## src/rtl/decade_counter.sv

```systemverilog
// Modulo-MODULUS up-counter with synchronous clear and terminal-count flag.
// Out-of-range counts return to zero on the next edge.
module decade_counter #(
  parameter int WIDTH   = 4,
  parameter int MODULUS = 10
) (
  input  logic             clk,
  input  logic             clr,
  output logic [WIDTH-1:0] count,
  output logic             tc
);

  localparam logic [WIDTH-1:0] LAST = WIDTH'(MODULUS - 1);

  // >= folds the wrap and the illegal-state recovery into one compare
  always_ff @(posedge clk) begin
    if (clr)
      count <= '0;
    else if (count >= LAST)
      count <= '0;
    else
      count <= count + WIDTH'(1);
  end

  assign tc = (count == LAST);

endmodule

```

## config.mk

```make
export PLATFORM = asap7
export DESIGN_NAME = decade_counter
export DESIGN_NICKNAME = d
export VERILOG_FILES = /design/src/rtl/decade_counter.sv
export SDC_FILE = /design/constraint.sdc
export NUM_CORES = 1
export LEC_CHECK = 0
export CAP_MARGIN = 10
export CORE_AREA = 1 1 5.1 5.3
export CORNER = WC
export DETAILED_ROUTE_END_ITERATION = 12
export DIE_AREA = 0 0 6.1 6.3
export DONT_BUFFER_PORTS = 1
export HOLD_SLACK_MARGIN = 6.0
export PLACE_DENSITY = 0.31
export REMOVE_ABC_BUFFERS = 1
export SLEW_MARGIN = 20
export SYNTH_ARGS = -nofsm -noshare
export SYNTH_HDL_FRONTEND = slang
export SYNTH_SLANG_ARGS = --single-unit
```

## constraint.sdc

```tcl
# times in ps, capacitances in fF
create_clock -name clk -period 220 [get_ports clk]
set_input_delay 22 -clock clk [delete_from_list [all_inputs] [get_ports clk]]
set_output_delay 22 -clock clk [all_outputs]
set_load 2 [all_outputs]
```

Word level (Yosys, flattened, before mapping)

Cells that the tools add are included.

Eq/ne operators: 1
$lt $le $gt $ge: 1
Add/subtract/negate cells: 1
Reduce and logical (&&, ||, !) cells: 1

Operators with widths:

| operator            | number |
|---|---|
| $add 4x1->4 const B | 1 |
| $eq 4x4->1 const B  | 1 |
| $ge 4x4->1 const B  | 1 |
| $reduce_or 2->1     | 1 |

Word-level logic and storage cells: 5
Input port bits: 2
Register bits: 4

Depth between registers and ports, before layout

Gate-level depths: netlist of run 1.

Word-level depth: 2
Depth in mapped cells: 3
Mapped depth without buffers: 3

Worst setup path after synthesis of run 1

No wires, ideal clock.

Path type: reg2reg
Start: register count[0]
End: register count[2]
Required time: 190.0 ps
Path buffers: 0
Clock period less this slack: 237.1 ps
Setup slack: -17.1 ps
Stages on the path, launching flop included: 4
Arrival time: 207.1 ps
Cell sequence: DFFHQNx1 INVx4 AO21x1 AND4x2

Longest elaborated chain between the ends: 2

RTL lines:

| what                      | line | RTL |
|---|---|---|
| from (decl)               | 9    | `output logic [WIDTH-1:0] count,` |
| from (signal assigned)    | 22   | `count <= count + WIDTH'(1);` |
| $ge 4x4->1                | 19   | `else if (count >= LAST)` |
| $reduce_or 2->1 (no line) | -    |  |

Several ways; a longest one is shown, not always the timed one.
A chain may end at the register's enable or synchronous reset.

Worst setup path after layout of run 1

Start: register count[1]
End: output port count[1]

No word-level cell between the ends.

==> impl_metrics.csv, run 1 <==
group,metric,value,unit
synth,synthAdderAreaFrac,0,
sta,rsz0062_at_grt,"true",
drt,drc_errors,0,
sta,fin_crit,257,ps
sta,finClkSkew,1.74,ps
critical_path,end_kind,"primary output",
sta,finalMaxSlewViolations,0,
synth,yosys.area_share.simple,0.239,
layout,area_growth_syn_to_layout,107,%
drt,vias_per_cell,3.58,
layout,final_cell_mix,"11 x BUFx2, 6 x BUFx3, 5 x BUFx6f",
global_routing,grt_use_total,0.0240,
clocking,cts-root-buf,"BUFx2",
synth,synth_comb_area_leader,"simple AND/OR/NAND/NOR gates",
power,leakage,85.5,nW
place,port_buffers,0,
synth,ys_top_cells_by_area,"DFFHQNx1 43%, OR3x1 9.6%, AOI211x1 6.4%",
clocking,cts.sinks,4,
sta,period_share,1.17,
floorplanning,ios,7,
layout,multiInputGateArea,1.20,um^2
sta,hold_viol,0,
sta,worstMarginPinSlew,68.9,ps
synth,synth_top_area_share,0.426,
critical_path,cp_data_required_time,198,ps
critical_path,crit_start,"count[1]",
layout,fin_util,0.347,
sta,setup_viol,8,
sta,maxSlewHeadroom,0.785,
drt,drt_pre_antenna_iters,2,
clocking,clock_tree.htree_level_count,1,
sta,hold_ws,16.2,ps
synth,ys_warn_count,1,
layout,stdcell_area,5.69,um^2
synth,synth_compound_area_frac,0.138,
drt,drtIter0Drc,3,
floorplanning,dieArea,38.4,um^2
critical_path,rr_worst_depth,4,
synth,synthCells,21,
clocking,clkTransAtPathRegs,14,ps
job,cap_violations,0,
clocking,clk_latency,49,ps
floorplanning,chipHeight,6.30,um
place,place_area,4.27,um^2
layout,final_common_cell,"BUFx2",
layout,largest_reg_flops,4,
worst_hold_path,min_path_type,"input port to flop",
global_routing,grt_first_pass_wirelength,103,um
synth,synth_top_area_cell,"DFFHQNx1",
synth,synth_xor_area_frac,0.0585,
clocking,cts_made_buffers,3,
synth,ys_types,14,
layout,top_regs,"count: 4 flops",
place,gp_congestion,0.461,
layout,num-nets-final,47,
synth,netlist_area,2.74,um^2
drt,final_antenna_net_count,0,
floorplanning,die_width,6.10,um
synth,yosys_register_bits,4,
critical_path,critical_path_peak_fanout,3,
critical_path,reg2reg_from,"count[0]",
critical_path,endpoint,"count[1]",
drt,wl,59,um
synth,yosysSeqAreaShare,0.426,
global_routing,overflow,0,
layout,seq_area,1.17,um^2
critical_path,crit_type,"flop to primary output",
drt,post_drt_wl_per_cell,0.808,um
clocking,cts_tree,"done",
run_status,violations,"negative setup slack",
critical_path,worstReg2RegEnd,"count[2]",
sta,timing.setup.tns,-157,ps
synth,syn-mean-instance-area,0.131,um^2
critical_path,cp-start-kind,"flop",
layout,regMostFlops,"count",
drt,num_vias,261,
layout,fill_cells,87,
sta,fin_ws,-37.5,ps
power,p_per_area,9210,nW/um^2
critical_path,worstPathArrival,235,ps
layout,diodes,0,
power,vdd_ir_drop_max,1.16,mV
floorplanning,fp-row-count,15,
run_status,outcome,"complete, but fails checks",
clocking,clockBufferDepth,2,
sta,fmax,3.88,GHz
floorplanning,initial_core_util,0.167,
floorplanning,core_area,16.4,um^2
layout,drive_gt1_frac,0.674,
place,dpl.hpwl,42.7,um
global_routing,grt_max_degree,5,
critical_path,r2r_slack,-18,ps
global_routing,grt_pass1_vias,290,
==> worst min path at each step <==
stage / start / slack [ps] / cells past startpoint / end
after global placement: clr / 15 / 1 / count[3]
after CTS: clr / 15 / 3 / count[3]
after global routing: clr / 17 / 3 / count[3]
after floorplan: clr / 13 / 1 / count[3]
final: clr / 16 / 3 / count[3]
after detailed placement: clr / 15 / 1 / count[3]
==> synthesized netlist by cell type <==
cell type  n
DFFHQNx1   4
OR3x1      3
INVx1      2
INVx3      2
AND3x1     1
AND4x2     1
AO21x1     1
AOI211x1   1
AOI21x1    1
INVx2      1
INVx4      1
NAND2x1    1
OR4x1      1
XOR2x2     1
==> where the power goes <==
| part | total (W) | leakage [nW] | internal, W | switching (W) |
|---|---|---|---|---|
| Clock | 0.0000168 | 2.83 | 0.0000106 | 0.00000614 |
| Sequential | 0.0000196 | 10.9 | 0.0000186 | 0.00000101 |
| Combinational | 0.0000160 | 71.8 | 0.0000101 | 0.00000581 |
| Total | 0.0000524 | 85.5 | 0.0000393 | 0.0000130 |
==> final cells by class <==
class,instances,area share
clock buffers,3,0.0385
inverters,6,0.0692
multi-input cells,11,0.210
well taps,30,0.154
flip-flops and latches,4,0.205
repair buffers,19,0.323
==> logic make-up (layout without fill, tap and decap cells) <==
logic type | after synthesis | count (layout)
compound gates | 3 | 3
flops | 4 | 4
buf+inv | 6 | 28
xor+xnor | 1 | 1
simple gates | 7 | 7
==> repair_timing <==
| item | CTS | global route |
|---|---|---|
| hold buffers | 2 | 0 |
| setup endpoints to repair | 9 | 9 |
| pin swaps | 8 | 2 |
| hold endpoints to repair | 4 | 0 |
| setup buffers | 8 | 0 |
| cloned | 0 | 0 |
| resized for setup | 17 | 0 |
==> routing by layer <==
metal / global-route usage / part of all wire / vias to the layer above / routed length [um]
M7: 0 / 0 / - / 0
M6: 0 / 0 / 0 / 0
M5: 0.0229 / 0.051 / 0 / 3
M4: 0.0218 / 0.14 / 4 / 8
M3: 0.0439 / 0.49 / 13 / 29
M2: 0.0317 / 0.31 / 131 / 18
M1: - / - / 113 / -
==> worst max-delay path, stage by stage, from the launching register on <==
cell,delay [ps]
DFFHQNx1,87
BUFx3,39
INVx3,12
BUFx6f,24
BUFx6f,24
==> stage by stage <==
stage | power [W] | setup WS (ps) | cells
2_1_floorplan | 0.0000257 | -17.1 | 21
3_3_place_gp | 0.0000292 | -20.5 | 60
3_5_place_dp | 0.0000291 | -18.7 | 60
4_1_cts | 0.0000529 | -37.9 | 73
5_1_grt | 0.0000543 | -45.4 | 73
6_report | 0.0000524 | -37.5 | 73
(Power assumes the default switching activity.)
==> run 2: changes to the inputs <==
PLACE_DENSITY = 0.3   (was 0.31)
clock period = 250 ps   (was 220 ps; I/O delays follow)
==> run 2 against run 1 <==
The flow now finishes without violations. Clock power shrank 12%. Worst setup slack gained 38 ps. Combinational power shrank 37%. Count of clock-buffer cells in the layout is the same. Total power fell by 20%. Die area stayed put. Clock skew down 0.057 ps.
==> impl_metrics.csv, run 2 (synthesized netlist as in run 1, its figures left out) <==
group,metric,value,unit
critical_path,critical_path_peak_fanout,2,
power,internal-power,0.0000311,W
drt,drtIter0Drc,0,
critical_path,end_kind,"primary output",
global_routing,grt_pass1_vias,261,
global_routing,grt_use_total,0.0238,
floorplanning,chipHeight,6.30,um
sta,hold_ws,20.0,ps
critical_path,worstPathArrival,224,ps
critical_path,rr_worst_depth,4,
critical_path,r2r_slack,9,ps
sta,finalMaxSlewViolations,0,
layout,area_growth_syn_to_layout,79.3,%
global_routing,overflow,0,
drt,final_antenna_net_count,0,
layout,drive_gt1_frac,0.611,
power,pwr-share-seq,0.410,
critical_path,worstReg2RegEnd,"count[2]",
layout,final_cell_mix,"8 x BUFx2, 5 x BUFx3, 4 x DFFHQNx1",
clocking,cts_tree,"done",
layout,final_common_cell,"BUFx2",
drt,vias_per_cell,3.67,
sta,fin_crit,249,ps
power,p_per_area,8530,nW/um^2
power,comb_power_share,0.240,
place,dpl.hpwl,46.1,um
global_routing,grt_first_pass_wirelength,98,um
power,p_switching,0.0000107,W
layout,num-nets-final,40,
drt,num_vias,242,
run_status,outcome,"complete, no violations",
drt,post_drt_wl_per_cell,0.924,um
worst_hold_path,min_to,"count[3]",
power,vdd_ir_drop_max,1.41,mV
power,clkPwrFrac,0.350,
drt,route.m4.wl,8,um
clocking,clkTransAtPathRegs,14,ps
critical_path,reg2reg_from,"count[1]",
clocking,cts-root-buf,"BUFx2",
power,total_power,0.0000419,W
sta,finClkSkew,1.68,ps
critical_path,cp_data_required_time,225,ps
drt,m3WireLength,31,um
critical_path,crit_type,"flop to primary output",
floorplanning,initial_core_util,0.167,
worst_hold_path,min_from,"clr",
clocking,clk_latency,49,ps
power,leakage,61.8,nW
layout,fin_util,0.300,
drt,wl,61,um
clocking,cts.sinks,4,
worst_hold_path,holdPathStages,3,
clocking,clockBufferDepth,2,
sta,period_share,0.998,
drt,drc_errors,0,
layout,regMostFlops,"count",
critical_path,cp-start-kind,"flop",
layout,diodes,0,
sta,worstMarginPinSlew,53.2,ps
place,gp_congestion,0.458,
clocking,clock_tree.htree_level_count,1,
sta,setup_viol,0,
place,port_buffers,0,
floorplanning,fp-row-count,15,
worst_hold_path,min_path_type,"input port to flop",
floorplanning,core_area,16.4,um^2
global_routing,grt_max_degree,5,
clocking,cts_made_buffers,3,
layout,largest_reg_flops,4,
sta,maxSlewHeadroom,0.834,
drt,wl_m2,15,um
floorplanning,dieArea,38.4,um^2
floorplanning,ios,7,
drt,drt_pre_antenna_iters,1,
sta,fmax,4.01,GHz
job,cap_violations,0,
layout,top_regs,"count: 4 flops",
floorplanning,die_width,6.10,um
power,sw_frac_of_total,0.255,
sta,hold_viol,0,
sta,rsz0062_at_grt,"true",
run 2: cell count changes in the layout (fill, tap and decap cells not counted), sizes merged:
cell	delta
BUF	-7
run 2: worst max path at each step:
stage | startpoint | end | slack [ps] | cells after the start
final | count[1] | tc | 0.6 | 3
after global routing | count[1] | tc | -6 | 3
after CTS | count[1] | count[1] | -3 | 3
after detailed placement | count[1] | count[3] | 9 | 3
after global placement | count[1] | count[3] | 11 | 3
after floorplan | count[0] | count[2] | 13 | 3
run 2: area by class of cell:
| class | count | area [um^2] |
|---|---|---|
| clock buffer | 3 | 0.219 |
| fill | 81 | 11.5 |
| inverter | 6 | 0.394 |
| multi-input combinational | 11 | 1.20 |
| sequential | 4 | 1.17 |
| tap | 30 | 0.875 |
| timing repair buffer | 12 | 1.06 |
run 2: metal layers:
| layer | global-route usage | up-vias | share of wire |
|---|---|---|---|
| M1 | - | 99 | - |
| M6 | 0 | 0 | 0 |
| M2 | 0.0245 | 118 | 0.25 |
| M5 | 0.0250 | 0 | 0.066 |
| M3 | 0.0480 | 18 | 0.51 |
| M4 | 0.0206 | 7 | 0.13 |
| M7 | 0 | - | 0 |
run 2: stage by stage:
step / worst slack, ps / area (um^2) / TNS, ps / cells
after floorplan: 12.9 / 2.74 / 0 / 21
after global placement: 11.0 / 3.91 / 0 / 55
after detailed placement: 9.21 / 3.91 / 0 / 55
after CTS: -3.25 / 4.81 / -3.25 / 66
after global routing: -6.21 / 4.91 / -6.21 / 66
final: 0.577 / 4.91 / 0 / 66
run 2: power groups by stage:
stage	Combinational [W]	Clock, W	Sequential [W]
floorplan	0.00000438	0	0.0000182
global placement	0.00000572	0	0.0000184
detailed placement	0.00000578	0	0.0000185
CTS	0.00000943	0.0000149	0.0000171
global route	0.0000105	0.0000155	0.0000172
finish	0.0000101	0.0000147	0.0000172
run 2: critical path, cell delays in order, from the launching register on:
cell and delay, ps:
DFFHQNx1 85, NAND2x1 23, OR3x1 48, INVx2 18
run 2: timing repair:
item,in CTS,in global routing
resized for setup,1,6
setup endpoints to repair,1,5
setup buffers,6,0
endpoints found under the hold margin,4,0
pin swaps,2,2
hold buffers,2,0
==> run 3: changes to the inputs <==
--- a/config.mk
+++ b/config.mk
@@ -20 +20,2 @@
 export SYNTH_SLANG_ARGS = --single-unit
+export TNS_END_PERCENT = 50
--- a/constraint.sdc
+++ b/constraint.sdc
@@ -4,2 +4,2 @@
 set_output_delay 25 -clock clk [all_outputs]
-set_load 2 [all_outputs]
+set_load 0.5 [all_outputs]
==> run 3 against run 2 <==
Clock power about the same. Highest routed layer unchanged. Sequential power about the same. Combinational power decreased by 20%. Critical path type unchanged. Worst setup slack improved by 5.9 ps.
==> impl_metrics.csv, run 3 (synthesized netlist as in run 1, its figures left out) <==
group,metric,value,unit
run_status,outcome,"complete, no violations",
clocking,cts_tree,"done",
sta,period_share,0.974,
drt,num_vias,203,
place,place_inst,53,
sta,rsz0062_at_grt,"false",
layout,area_growth_syn_to_layout,64.4,%
critical_path,cp-start-kind,"flop",
sta,timing.setup.tns,0,ps
floorplanning,chipHeight,6.30,um
critical_path,r2r_slack,7,ps
clocking,clockBufferDepth,2,
global_routing,grt_first_pass_wirelength,87,um
critical_path,end_kind,"primary output",
clocking,cts_made_buffers,3,
drt,wl,57,um
clocking,cts.sinks,4,
power,vdd_ir_drop_max,1.46,mV
critical_path,critical_path_peak_fanout,3,
place,gp_congestion,0.458,
layout,regMostFlops,"count",
floorplanning,initial_core_util,0.167,
global_routing,grt_pass1_vias,223,
layout,final_cell_mix,"9 x BUFx2, 4 x DFFHQNx1, 3 x OR3x1",
critical_path,cp_data_required_time,225,ps
floorplanning,die_width,6.10,um
sta,fmax,4.11,GHz
job,cap_violations,0,
layout,num-nets-final,36,
floorplanning,core_area,16.4,um^2
layout,final_common_cell,"BUFx2",
drt,drc_errors,0,
sta,hold_viol,0,
layout,final-instance-count-excl-fill,62,
global_routing,grt_util_m3,0.0431,
drt,vias_per_cell,3.27,
floorplanning,dieArea,38.4,um^2
sta,finalMaxSlewViolations,0,
sta,setup_viol,0,
place,port_buffers,0,
sta,fin_crit,244,ps
global_routing,overflow,0,
layout,largest_reg_flops,4,
floorplanning,fp-row-count,15,
floorplanning,ios,7,
critical_path,worstPathArrival,219,ps
global_routing,grt_max_degree,5,
clocking,clk_latency,49,ps
global_routing,grt_busiest_layer,"M3",
drt,drt_pre_antenna_iters,2,
place,dpl.hpwl,44.7,um
sta,maxSlewHeadroom,0.821,
global_routing,m2_usage,0.0255,
clocking,clock_tree.htree_level_count,1,
global_routing,grt_use_total,0.0215,
critical_path,crit_type,"flop to primary output",
worst_hold_path,min_path_type,"input port to flop",
global_routing,grt_use_m4,0.0183,
layout,top_regs,"count: 4 flops",
drt,post_drt_wl_per_cell,0.919,um
power,p_per_area,8850,nW/um^2
clocking,clkTransAtPathRegs,14,ps
power,leakage,49.4,nW
layout,diodes,0,
sta,worstMarginPinSlew,57.4,ps
sta,finClkSkew,1.83,ps
clocking,cts-root-buf,"BUFx2",
drt,final_antenna_net_count,0,
layout,drive_gt1_frac,0.531,
drt,drtIter0Drc,4,
==> run 3: worst max-delay path, stage by stage, from the launching register on <==
cell and delay (ps):
DFFHQNx1 89, BUFx6f 40, INVx4 11, BUFx2 28
==> run 3: cell type report <==
type | instances | area (um^2)
clock buffer | 3 | 0.219
inverter | 6 | 0.379
timing repair buffer | 8 | 0.671
fill | 82 | 11.9
multi-input combinational | 11 | 1.20
tap | 30 | 0.875
sequential | 4 | 1.17
==> run 3: power by group <==
part           leakage, nW   total (W)  switching (W)  internal (W)
clock                 2.83   0.0000147     0.00000531    0.00000937
sequential            10.9   0.0000171    0.000000738     0.0000163
combinational         35.7  0.00000809     0.00000372    0.00000434
==> run 3: metal layers <==
metal	routed length, um	part of all wire	vias to the layer above
M4	6	0.11	4
M5	2	0.035	0
M6	0	0	0
M2	18	0.32	99
M3	30	0.53	9
M1	-	-	91
M7	0	0	-
==> run 3: timing repair <==
action,4_1_cts,5_1_grt
pin swaps,0,1
hold endpoints to repair,4,0
setup buffers,4,1
hold buffers,2,0
setup endpoints to repair,1,2
cloned,0,0
gates resized for setup,0,1
==> run 3: worst paths after layout <==
check	end	cells past startpoint	from
worst max-delay path	count[0]	3	count[0]
worst max register to register	count[2]	4	count[1]
worst min-delay path	count[3]	3	clr
worst min register to register	count[1]	1	count[3]
==> run 3: metrics by stage <==
stage          cell area (um^2)  total power [W]  setup slack (ps)  hold WS (ps)  utilization
2_1_floorplan              2.74        0.0000221              18.8          16.3            -
3_3_place_gp               3.76        0.0000229              10.2          17.7        0.229
3_5_place_dp               3.76        0.0000230              9.31          17.8        0.229
4_1_cts                    4.42        0.0000396             0.850          19.2        0.269
5_1_grt                    4.51        0.0000410              1.37          20.5        0.275
6_report                   4.51        0.0000399              6.48          20.2        0.275
